[src/rtl/textmode_ctrl.sv]
// Text-mode tram controller: clear and scroll commands with a shared, registered
// write port on which CPU writes always win.
module textmode_ctrl #(
  parameter int WORD       = 32,
  parameter int ADDRW      = 14,
  parameter int TRAM_DEPTH = 8192
) (
  input  logic             clk,
  input  logic             rst,
  input  logic [ADDRW-1:0] text_hres,
  input  logic [ADDRW-1:0] text_vres,
  input  logic             cmd_valid,
  output logic             cmd_ready,
  input  logic [1:0]       cmd_op,
  input  logic [ADDRW-1:0] cmd_lines,
  input  logic [WORD-1:0]  cmd_fill,
  input  logic             cpu_we,
  input  logic [ADDRW-1:0] cpu_addr,
  input  logic [WORD-1:0]  cpu_wdata,
  output logic             tram_we,
  output logic [ADDRW-1:0] tram_waddr,
  output logic [WORD-1:0]  tram_wdata,
  output logic [ADDRW-1:0] scroll_offs,
  output logic             busy
);

  localparam int unsigned      PW    = 2 * ADDRW;
  localparam logic [ADDRW-1:0] LAST  = ADDRW'(TRAM_DEPTH - 1);
  localparam logic [ADDRW:0]   DEPTH = (ADDRW + 1)'(TRAM_DEPTH);

  typedef enum logic [1:0] {IDLE, CLEAR, SCROLL_OFFS, SCROLL_FILL} state_t;

  state_t           state;
  logic [ADDRW-1:0] addr;
  logic [ADDRW-1:0] lines_left;
  logic [PW-1:0]    cnt;
  logic [WORD-1:0]  fill;

  logic [ADDRW:0]   offs_sum;
  logic [ADDRW-1:0] offs_next;
  logic [PW-1:0]    row_prod;
  logic [ADDRW-1:0] row_off;
  logic [ADDRW:0]   fill_sum;
  logic [ADDRW-1:0] fill_base;
  logic [ADDRW-1:0] addr_inc;
  logic             issue;

  assign cmd_ready = (state == IDLE) && !rst;
  assign busy      = (state != IDLE);

  // Bottom row start is offs_next + (vres-1)*hres; both terms are already
  // reduced below TRAM_DEPTH, so a single conditional subtract wraps the sum.
  always_comb begin
    offs_sum  = {1'b0, scroll_offs} + {1'b0, text_hres};
    offs_next = (offs_sum >= DEPTH) ? ADDRW'(offs_sum - DEPTH) : offs_sum[ADDRW-1:0];
    row_prod  = PW'(ADDRW'(text_vres - ADDRW'(1))) * PW'(text_hres);
    row_off   = ADDRW'(row_prod % PW'(TRAM_DEPTH));
    fill_sum  = {1'b0, offs_next} + {1'b0, row_off};
    fill_base = (fill_sum >= DEPTH) ? ADDRW'(fill_sum - DEPTH) : fill_sum[ADDRW-1:0];
    addr_inc  = (addr == LAST) ? '0 : addr + 1'b1;
    issue     = ((state == CLEAR) || (state == SCROLL_FILL)) && (cnt != '0) && !cpu_we;
  end

  always_ff @(posedge clk) begin
    if (rst) begin
      state       <= IDLE;
      scroll_offs <= '0;
      addr        <= '0;
      lines_left  <= '0;
      cnt         <= '0;
      fill        <= '0;
      tram_we     <= 1'b0;
      tram_waddr  <= '0;
      tram_wdata  <= '0;
    end else begin
      tram_we    <= cpu_we | issue;
      tram_waddr <= cpu_we ? cpu_addr : addr;
      tram_wdata <= cpu_we ? cpu_wdata : fill;

      case (state)
        IDLE: begin
          if (cmd_valid) begin
            fill       <= cmd_fill;
            lines_left <= cmd_lines;
            case (cmd_op)
              2'd0: begin
                state <= CLEAR;
                addr  <= scroll_offs;
                cnt   <= PW'(text_hres) * PW'(text_vres);
              end
              2'd1: if (cmd_lines != '0) state <= SCROLL_OFFS;
              2'd2: scroll_offs <= '0;
              default: ;
            endcase
          end
        end
        CLEAR: begin
          if (cnt == '0) begin
            state <= IDLE;
          end else if (issue) begin
            addr <= addr_inc;
            cnt  <= cnt - 1'b1;
            if (cnt == PW'(1)) state <= IDLE;
          end
        end
        SCROLL_OFFS: begin
          scroll_offs <= offs_next;
          addr        <= fill_base;
          cnt         <= PW'(text_hres);
          state       <= SCROLL_FILL;
        end
        SCROLL_FILL: begin
          if (issue) begin
            addr <= addr_inc;
            cnt  <= cnt - 1'b1;
          end
          if ((cnt == '0) || (issue && (cnt == PW'(1)))) begin
            if (lines_left == ADDRW'(1)) begin
              state <= IDLE;
            end else begin
              lines_left <= lines_left - 1'b1;
              state      <= SCROLL_OFFS;
            end
          end
        end
        default: state <= IDLE;
      endcase
    end
  end

endmodule
[config.mk]
export PLATFORM = asap7
export DESIGN_NAME = textmode_ctrl
export DESIGN_NICKNAME = d
export VERILOG_FILES = /design/src/rtl/textmode_ctrl.sv
export SDC_FILE = /design/constraint.sdc
export NUM_CORES = 1
export LEC_CHECK = 0
export BUFFER_PORTS_ARGS = -buffer_cell BUFx2_ASAP7_75t_R
export CORE_ASPECT_RATIO = 1.4
export CORE_UTILIZATION = 60
export CORNER = BC
export DETAILED_ROUTE_END_ITERATION = 10
export GPL_TIMING_DRIVEN = 0
export PLACE_DENSITY = 0.82
export SYNTH_ARGS = -nofsm -noshare
export SYNTH_HDL_FRONTEND = slang
export SYNTH_SLANG_ARGS = --single-unit
[constraint.sdc]
# times in ps, capacitances in fF
create_clock -name clk -period 930 [get_ports clk]
set_clock_uncertainty 20 [all_clocks]
set_input_delay 186 -clock clk [delete_from_list [all_inputs] [get_ports clk]]
set_output_delay 186 -clock clk [all_outputs]
set_load 0.5 [all_outputs]
==> results by group, run 1 <==
Status
  – Outcome: completed

Synth
  – Area of the mapped netlist: 260.1 µm²
  – Seq/Total Area, Yosys: 16.93%
  – Syn Inst Count: 2229
  – Syn avg cell area: 0.1167 µm²
  – Number of synthesis warnings: 1
  – Main flop type after synthesis: DFFHQNx1
  – Library cells used by synthesis: 48
  – Post-Syn Nets: between 2000 and 3000
  – Synth Register Bits: ~150
  – Fraction of registers with async set or reset after synthesis: 0%

Route
  – Drt pass-1 iters: 4
  – Post-route ant nets: 0
  – WL final: 6.168 mm
  – Drc violations: 0
  – Via density: about 7.4
  – M3 routed WL: approximately 3.5 mm
  – Avg WL per Cell: roughly 2.4 µm
  – M2 wire length: roughly 1.8 mm
  – M4 wire length: around 700 µm
  – Initial DRC Count: approximately 570
  – Via count: about 19000

GRT
  – Vias in the first global route: around 19000
  – Largest net degree at the start of global routing: 17
  – First-pass GRT wire length: between 9 and 10 mm
  – GR Util All Layers: about 14%
  – Grt ovf: 0

Timing
  – Slew Limit Fails: 0
  – Fmax: between 1000 and 1500 MHz
  – Fin crit share: ~96%
  – # setup viols final: 0
  – Total negative slack: 0 ps
  – Worst Slack Setup Final: slightly above 40 ps
  – Fin. Hold Viols: 0
  – Hold_ws: around 26 ps
  – Relative slew slack: 66.36%
  – RSZ-0062 raised after global routing: no
  – Worst Max-Slew Pin Slew: about 110 ps
  – Fin crit period: 889.7 ps

Job
  – Maximum capacitance violations: 0

Placement
  – IO buf count: ~170
  – DP Wirelength: slightly above 5 mm
  – Final GP Congestion: between 0.6 and 0.7
  – Worst slack at placement: -18.26 ps

Clocking
  – Clock transition at path regs: roughly 11 ps
  – TritonCTS clock tree: built
  – Post-CTS Hold Buffers: 0
  – Post-CTS Resized: 0
  – Num CTS Buffers: 17
  – CTS Root Cell: BUFx8
  – TritonCTS sink count: 151
  – Post CTS Setup Buffer Count: 0
  – Clock Tree Buf Depth: 2
  – CTS H-Tree Depth: 4
  – Later-pin clock latency in the skew report: 63 ps

Setup path
  – Critical path endpoint category: flop
  – Worst Setup SP: text_hres[1]
  – Worst Path Max Fanout: 10
  – Data required, critical path: a little under 1000 ps
  – Cell repeated most along the worst path: FAx1
  – R2R Path Start: scroll_offs[0]
  – CP max-delay cell: FAx1
  – Critical path data arrival time: about 920 ps
  – Worst path max stage delay: between 60 and 70 ps
  – R2R depth: 21
  – Crit path kind: in2reg
  – CP Launch Type: input pin

Power and ir drop
  – Static Leakage: approximately 200 nW
  – Power per standard cell area: about 11000 nW/µm²
  – Worst vdd ir: 0.006272 V

Die
  – Core ar.: about 430 µm²
  – Die H: between 20 and 30 µm
  – Initial cell density of the core: between 60% and 70%
  – DIE WIDTH: between 15 and 20 µm
  – Die area: approximately 520 µm²
  – Row count: 90
  – I/O Pins: ~190

Layout
  – Share of cells above drive strength 1: a little under half
  – Sequential Area: between 40 and 50 µm²
  – Synth-to-layout area growth: 10.12%
  – Fill count: 2145
  – Antenna Cells: 0
  – Number of nets in the layout: roughly 2700
  – Multi-input logic area: between 150 and 200 µm²

Hold path
  – Hold path cells: 2
  – Worst hold path startpoint: lines_left[9]
  – Hold Crit Class: reg2reg
## per-stage QoR
step / total power, mW / utilization [%] / area [µm²] / instances
2_1_floorplan: 2.510 / - / 260.1 / 2229
3_3_place_gp: 2.679 / 65.18 / 278.0 / 2582
3_5_place_dp: 2.707 / 65.18 / 278.0 / 2582
4_1_cts: 3.055 / 67.16 / 286.4 / 2614
5_1_grt: 3.160 / 67.16 / 286.4 / 2614
6_report: 3.059 / 67.16 / 286.4 / 2614
## routing by layer
metal | part of all wire, % | up-vias | track usage [%]
M1 | - | 7051 | -
M2 | 30 | 10750 | 29.30
M3 | 56 | 1438 | 34.36
M4 | 11 | 139 | 2.357
M5 | 2.8 | 2 | 3.096
M6 | 0 | 0 | 0
M7 | 0 | - | 0
## cell families after synthesis
family	after synthesis	synth area share (%)
and+or+nand+nor	685	23.69
xor gates and xnor gates	207	12.83
DFF	151	16.93
AOI/OAI and AO/OA	408	18.17
adders and majority gates	242	17.70
buffers and inverters	536	10.68
## synth_stat cells (2+ instances only)
| cell | instances | area [µm²] |
|---|---|---|
| OA21x2 | 54 | 5.511 |
| AO22x1 | 8 | 1.050 |
| DFFHQNx1 | 151 | 44.03 |
| AO21x1 | 87 | 7.611 |
| AND4x1 | 14 | 1.429 |
| NOR3x1 | 3 | 0.4811 |
| OAI21x1 | 27 | 3.149 |
| BUFx6f | 3 | 0.4374 |
| XNOR2x1 | 10 | 1.750 |
| BUFx2 | 126 | 9.185 |
| XOR2x2 | 62 | 9.944 |
| AOI211x1 | 9 | 1.575 |
| OR3x1 | 34 | 2.974 |
| AND3x2 | 2 | 0.2041 |
| NAND3x1 | 6 | 0.9623 |
| AO32x1 | 12 | 1.400 |
| AOI221x1 | 4 | 0.8165 |
| NAND2x1 | 166 | 14.52 |
| AO221x1 | 18 | 2.624 |
| BUFx3 | 6 | 0.5249 |
| AOI21x1 | 37 | 4.316 |
| AND2x2 | 282 | 24.67 |
| OA211x2 | 114 | 13.30 |
| AND3x1 | 61 | 5.336 |
| AO32x2 | 2 | 0.2624 |
| INVx1 | 398 | 17.41 |
| OA222x2 | 11 | 1.925 |
| NOR2x1 | 64 | 5.599 |
| INVx2 | 2 | 0.1166 |
| OAI22x1 | 6 | 0.8748 |
| XNOR2x2 | 134 | 21.49 |
| AOI22x1 | 3 | 0.4374 |
| FAx1 | 196 | 40.01 |
| OR5x1 | 5 | 0.5832 |
| AND2x4 | 4 | 0.5832 |
| OA22x2 | 12 | 1.750 |
| OR2x2 | 25 | 2.187 |
| OR4x1 | 9 | 0.9185 |
| AND5x1 | 8 | 0.9331 |
| MAJx2 | 46 | 6.036 |
## placed cells by master (no fill, tap or decap), drive strengths merged, types with 25 or more instances in the layout
| master | count |
|---|---|
| AO21 | 88 |
| OR3 | 34 |
| NOR2 | 64 |
| BUF | 330 |
| FA | 196 |
| AND2 | 286 |
| OA211 | 114 |
| OA21 | 54 |
| OAI21 | 27 |
| AOI21 | 37 |
| INV | 409 |
| NAND2 | 166 |
| OR2 | 25 |
| MAJ | 46 |
| XNOR2 | 144 |
| AND3 | 63 |
| XOR2 | 63 |
| DFFHQN | 151 |
## state kept, by name (all words and copies together), names as in the netlist
signal	flops
tram_wdata	32
addr	14
scroll_offs	14
fill	32
lines_left	14
tram_we	1
state	2
cnt	28
tram_waddr	14
## final timing paths
kind / slack [ps] / end
min reg2reg: 26 / lines_left[9]
max reg2reg: 378 / addr[13]
min: 26 / lines_left[9]
max: 40 / cnt[23]
## power breakdown
group          switching [mW]  internal [mW]
sequential             0.0393          0.302
clock                   0.127          0.224
combinational            1.08           1.28
total                    1.25           1.81
## worst max-delay path, delay by kind of cell
kind	cells	cell delay [ps]
simple gates	5	110
buf+inv	10	194
compound gates	6	114
fa+ha+maj	6	242
xor+xnor	2	68
## final cells by class
cell class	count	share of cell area, %
buffer	136	3.584
clock buffer	21	2.393
clock inverter	11	0.5600
inverter	400	6.119
multi-input combinational	1542	65.74
sequential	151	15.37
tap	180	1.833
timing repair buffer	173	4.403
(Power assumes the default switching activity.)
==> run 2: changes to the inputs <==
--- a/config.mk
+++ b/config.mk
@@ -9,6 +9,7 @@
 export CORE_ASPECT_RATIO = 1.4
 export CORE_UTILIZATION = 60
 export CORNER = BC
+export CTS_BUF_LIST = BUFx16f_ASAP7_75t_R
 export DETAILED_ROUTE_END_ITERATION = 10
 export GPL_TIMING_DRIVEN = 0
 export PLACE_DENSITY = 0.82
==> run 2 against run 1 <==
First-iteration DRC count increased by 9.7%. Worst setup slack worse by 10 ps. Combinational power about the same. Sequential power barely moved.
==> results by group, run 2 (synthesis results as in run 1) <==
Status
  – Outcome: completed

Timing
  – Slew Limit Fails: 0 (unchanged)
  – Fin crit period: 899.9 ps (+10.29 ps)
  – Relative slew slack: 66.34% (about the same)
  – Fin crit share: 96.77% (+1.1 points)
  – Fin. Hold Viols: 0 (unchanged)
  – Worst Max-Slew Pin Slew: 107.7 ps (+0.06676 ps)
  – Worst Slack Setup Final: 30.05 ps (-10.29 ps)
  – RSZ-0062 raised after global routing: no
  – Fmax: 1111 MHz (-1.1%)
  – # setup viols final: 0 (unchanged)

Layout
  – Final instance area: 286.0 µm² (-0.13%)
  – Share of cells above drive strength 1: 45.07% (unchanged)
  – Synth-to-layout area growth: 9.972%
  – Number of nets in the layout: 2743 (unchanged)
  – Biggest regs: fill: 32 flops, tram_wdata: 32 flops, cnt: 28 flops
  – Most frequent cells in the layout: 398 x INVx1, 299 x BUFx2, 282 x AND2x2, 196 x FAx1, 166 x NAND2x1
  – Sequential Area: 44.03 µm² (unchanged)
  – Fill count: 2156 (+0.51%)
  – Multi-input logic area: 188.3 µm² (unchanged)
  – Commonest non-fill, non-tap cell in the layout: INVx1
  – Antenna Cells: 0 (unchanged)

GRT
  – GR Util All Layers: 14.41% (about the same)
  – Largest net degree at the start of global routing: 17 (unchanged)
  – Grt ovf: 0 (unchanged)
  – Vias in the first global route: 18560 (-0.022%)
  – First-pass GRT wire length: 9.597 mm (about the same)

Die
  – Core ar.: 426.5 µm² (unchanged)
  – DIE WIDTH: 19.60 µm (unchanged)
  – Initial cell density of the core: 60.99% (unchanged)
  – Die H: 26.63 µm (unchanged)
  – I/O Pins: 189 (unchanged)
  – Row count: 90 (unchanged)
  – Die area: 521.9 µm² (unchanged)

Setup path
  – Critical path data arrival time: 920 ps (about the same)
  – R2R Path Start: scroll_offs[0]
  – Worst Path Max Fanout: 10 (unchanged)
  – CP max-delay cell: FAx1
  – Cell repeated most along the worst path: FAx1
  – Critical path endpoint category: flop
  – Worst Setup SP: text_hres[1]
  – Worst path max stage delay: 70 ps (about the same)
  – CP Launch Type: input pin
  – Data required, critical path: 950 ps (-12 ps)
  – Crit path kind: in2reg

Placement
  – IO buf count: 173 (unchanged)
  – Worst slack at placement: -18.26 ps (unchanged)
  – DP Wirelength: 5.190 mm (unchanged)
  – Final GP Congestion: 0.6408 (unchanged)
  – DP Area: 278.0 µm² (unchanged)

Route
  – Via density: 7.392 (-0.27%)
  – Via count: 19320 (-0.27%)
  – Post-route ant nets: 0 (unchanged)
  – Drc violations: 0 (unchanged)
  – Drt pass-1 iters: 4 (unchanged)
  – Initial DRC Count: 621 (+9.7%)
  – Avg WL per Cell: 2.356 µm (-0.15%)
  – WL final: 6.159 mm (-0.15%)

Power and ir drop
  – Power per standard cell area: 10620 nW/µm² (-0.53%)
  – Static Leakage: 203.7 nW (-0.20%)
  – Worst vdd ir: 0.006260 V (-0.19%)

Clocking
  – Clock transition at path regs: 10 ps (about the same)
  – Post-CTS Hold Buffers: 0 (unchanged)
  – CTS Root Cell: BUFx16f
  – Post CTS Setup Buffer Count: 0 (unchanged)
  – CTS H-Tree Depth: 4 (unchanged)
  – TritonCTS sink count: 151 (unchanged)
  – Later-pin clock latency in the skew report: 48 ps (-14 ps)
  – Post-CTS Resized: 0 (unchanged)
  – Clock Tree Buf Depth: 2 (unchanged)
  – Num CTS Buffers: 17 (unchanged)
  – TritonCTS clock tree: built

Job
  – Maximum capacitance violations: 0 (unchanged)

Hold path
  – Hold Crit Class: reg2reg
  – Worst hold path startpoint: lines_left[9]
run 2: changes by cell type in the layout (fill, tap and decap cells not counted), sizes merged:
cell	previous run	this run
BUF	330	329
INV	409	410
run 2: metrics by stage:
step	utilization (%)	setup TNS [ps]	hold slack (ps)	total power [mW]	cells
after floorplan	-	0	24.49	2.510	2229
after global placement	65.18	-8.153	25.59	2.679	2582
after detailed placement	65.18	-27.18	25.80	2.707	2582
after CTS	67.07	0	26.00	3.037	2614
after global routing	67.07	0	27.34	3.142	2614
final	67.07	0	26.32	3.038	2614
run 2: path summary, 6_finish.rpt:
kind              endpoint  slack (ps)  cells after the start
min reg2reg  lines_left[9]          26                      2
min          lines_left[9]          26                      2
max                cnt[23]          30                     29
max reg2reg       addr[13]         380                     21
run 2: cell type report:
cell class | instances | share of cell area, %
timing repair buffer | 173 | 4.409
inverter | 400 | 6.127
buffer | 136 | 3.589
clock buffer | 20 | 2.243
tap | 180 | 1.835
sequential | 151 | 15.39
multi-input combinational | 1542 | 65.82
clock inverter | 12 | 0.5811
run 2: critical path: cells and delay by family:
kind / cells / cell delay, ps
AND/OR/NAND/NOR: 5 / 110
buffers and inverters: 10 / 195
AO/OA/AOI/OAI: 6 / 114
adder cells (fa/ha/maj): 6 / 243
XOR/XNOR: 2 / 67
run 2: layer usage:
metal | wire length [µm] | track usage, % | up-vias | part of all wire, %
M4 | 692 | 2.439 | 139 | 11
M5 | 162 | 3.073 | 4 | 2.6
M7 | 0 | 0 | - | 0
M2 | 1843 | 29.29 | 10780 | 30
M1 | - | - | 7050 | -
M6 | 0 | 0 | 0 | 0
M3 | 3459 | 34.33 | 1349 | 56
run 2: power by group:
part	leakage, nW	total, mW	switching (mW)	internal, mW
Sequential	24.4	0.342	0.0393	0.303
Clock	7.50	0.333	0.127	0.206
Combinational	172	2.36	1.08	1.28
Total	204	3.04	1.25	1.79
==> run 3: changes to the inputs <==
--- a/config.mk
+++ b/config.mk
@@ -7,12 +7,13 @@
 export LEC_CHECK = 0
 export BUFFER_PORTS_ARGS = -buffer_cell BUFx2_ASAP7_75t_R
 export CORE_ASPECT_RATIO = 1.4
-export CORE_UTILIZATION = 60
+export CORE_UTILIZATION = 52
 export CORNER = BC
 export CTS_BUF_LIST = BUFx16f_ASAP7_75t_R
 export DETAILED_ROUTE_END_ITERATION = 10
 export GPL_TIMING_DRIVEN = 0
-export PLACE_DENSITY = 0.82
+export HOLD_SLACK_MARGIN = 15.0
+export PLACE_DENSITY = 0.78
 export SYNTH_ARGS = -nofsm -noshare
 export SYNTH_HDL_FRONTEND = slang
 export SYNTH_SLANG_ARGS = --single-unit
==> run 3 against run 2 <==
Power shrank 0.11%. Non-clock buffer count unchanged. Register-to-register slack gained 2 ps. Die area rose by 14%. Via count up 0.44%. Hold slack worse by 0.35 ps. First-iteration DRC count shrank 29%. Utilization down 9.0 points. Flip-flop and latch count unchanged. Design area is 0.26% higher. Global-route usage shrank 1.6 points. Critical endpoint unchanged.
==> results by group, run 3 (synthesis results as in run 1) <==
GRT
  – GR Util All Layers: 12.77% (-1.6 points)
  – Largest net degree at the start of global routing: 17 (unchanged)
  – First-pass GRT wire length: 9.663 mm (+0.69%)
  – Grt ovf: 0 (unchanged)
  – Vias in the first global route: 18600 (+0.19%)

Power and ir drop
  – Int Pwr: 1.790 mW (about the same)
  – Clock share of power: 10.9% (about the same)
  – Comb pwr share: 77.8% (about the same)
  – Power per standard cell area: 10580 nW/µm² (-0.37%)
  – Switching Fraction: 41.01% (-0.053 points)
  – Switching Power: 1.245 mW (-0.24%)
  – Pwr Total: 3.035 mW (-0.11%)
  – Sequential power share: 11.3% (about the same)
  – Worst vdd ir: 0.005667 V (-9.5%)
  – Static Leakage: 203.7 nW (about the same)

Setup path
  – Worst path max stage delay: 70 ps (about the same)
  – Cell repeated most along the worst path: FAx1
  – Critical path data arrival time: 926 ps (+6 ps)
  – Critical path endpoint category: flop
  – Worst Path Max Fanout: 10 (unchanged)
  – Crit path kind: in2reg
  – Data required, critical path: 950 ps (about the same)
  – CP Launch Type: input pin
  – CP max-delay cell: FAx1

Route
  – WL final: 6.258 mm (+1.6%)
  – Post-route ant nets: 0 (unchanged)
  – Via density: 7.388 (about the same)
  – Drc violations: 0 (unchanged)
  – M2 wire length: 1.919 mm (+4.1%)
  – Avg WL per Cell: 2.382 µm (+1.1%)
  – M4 wire length: 724 µm (+4.6%)
  – Initial DRC Count: 438 (-29%)
  – Via count: 19410 (+0.44%)
  – Drt pass-1 iters: 6 (+2)
  – M3 routed WL: 3.461 mm (about the same)

Timing
  – Worst Slack Setup Final: 23.87 ps (-6.184 ps)
  – Worst Max-Slew Pin Slew: 111.6 ps (+3.868 ps)
  – Total negative slack: 0 ps (unchanged)
  – Fin. Hold Viols: 0 (unchanged)
  – Fin crit share: 97.43% (+0.66 points)
  – Fin crit period: 906.1 ps (+6.184 ps)
  – RSZ-0062 raised after global routing: no
  – Fmax: 1104 MHz (-0.68%)
  – # setup viols final: 0 (unchanged)
  – Relative slew slack: 65.13% (-1.2 points)
  – Slew Limit Fails: 0 (unchanged)
  – Hold_ws: 25.98 ps (-0.3465 ps)

Die
  – Row count: 97 (+7.8%)
  – I/O Pins: 189 (unchanged)
  – Initial cell density of the core: 52.70% (-8.3 points)
  – Die H: 28.46 µm (+6.9%)
  – Core ar.: 493.6 µm² (+16%)
  – Die area: 594.9 µm² (+14%)
  – DIE WIDTH: 20.90 µm (+6.7%)

Hold path
  – Hold Crit Class: reg2reg

Layout
  – Synth-to-layout area growth: 10.26%
  – Most frequent cells in the layout: 398 x INVx1, 299 x BUFx2, 282 x AND2x2, 196 x FAx1, 166 x NAND2x1
  – Biggest regs: fill: 32 flops, tram_wdata: 32 flops, cnt: 28 flops
  – Fill count: 2518 (+17%)
  – Antenna Cells: 0 (unchanged)
  – Share of cells above drive strength 1: 45.05% (about the same)
  – Commonest non-fill, non-tap cell in the layout: INVx1
  – Number of nets in the layout: 2743 (unchanged)

Clocking
  – CTS Root Cell: BUFx16f
  – Clock Tree Buf Depth: 2 (unchanged)
  – Later-pin clock latency in the skew report: 50 ps (about the same)
  – Post-CTS Resized: 0 (unchanged)
  – Clock transition at path regs: 10 ps (about the same)
  – TritonCTS clock tree: built
  – Post CTS Setup Buffer Count: 0 (unchanged)
  – TritonCTS sink count: 151 (unchanged)
  – CTS H-Tree Depth: 4 (unchanged)
  – Post-CTS Hold Buffers: 0 (unchanged)
  – Num CTS Buffers: 17 (unchanged)

Status
  – Outcome: completed

Placement
  – DP Wirelength: 5.306 mm (+2.2%)
  – IO buf count: 173 (unchanged)
  – Worst slack at placement: -21.86 ps (-3.599 ps)
  – Final GP Congestion: 0.6283 (-2.0%)

Job
  – Maximum capacitance violations: 0 (unchanged)
## run 3: metrics by stage
step,area (µm²),instances,util [%]
2_1_floorplan,260.1,2229,-
3_3_place_gp,278.4,2596,56.40
3_5_place_dp,278.4,2596,56.40
4_1_cts,286.8,2627,58.10
5_1_grt,286.8,2627,58.10
6_report,286.8,2627,58.10
## run 3: worst max-delay path, delay by kind of cell
kind            cells  cell delay (ps)
compound gates      6              114
xor+xnor            2               67
fa+ha+maj           6              249
buf+inv            10              195
simple gates        5              110
## run 3: power by group through the flow
stage          Sequential [mW]  Combinational (mW)  Clock, mW
6_report                 0.342                2.36      0.331
5_1_grt                  0.344                2.46      0.340
4_1_cts                  0.342                2.36      0.332
3_5_place_dp             0.348                2.36          0
3_3_place_gp             0.347                2.33          0
2_1_floorplan            0.343                2.17          0
## run 3: final cells by class
cell class	instances	area, µm²	area share [%]
clock inverters	11	1.997	0.6965
clock buffers	20	6.415	2.237
multi-input cells	1542	188.3	65.65
plain buffers	136	10.26	3.579
flip-flops and latches	151	44.03	15.35
inverters	400	17.53	6.111
repair buffers	173	12.61	4.398
well taps	194	5.657	1.973
## run 3: path summary, 6_finish.rpt
kind	start	endpoint	slack [ps]	depth (start not counted)
setup / recovery	text_hres[1]	cnt[23]	24	29
hold / removal	lines_left[9]	lines_left[9]	26	2
hold reg to reg	lines_left[9]	lines_left[9]	26	2
setup reg to reg	scroll_offs[0]	addr[13]	383	21
## run 3: routing by layer
| metal | global-route usage, % | vias up | part of all wire, % |
|---|---|---|---|
| M7 | 0 | - | 0 |
| M6 | 0 | 0 | 0 |
| M5 | 2.379 | 0 | 2.4 |
| M4 | 2.619 | 114 | 12 |
| M3 | 30.32 | 1394 | 55 |
| M2 | 25.87 | 10850 | 31 |
| M1 | - | 7048 | - |
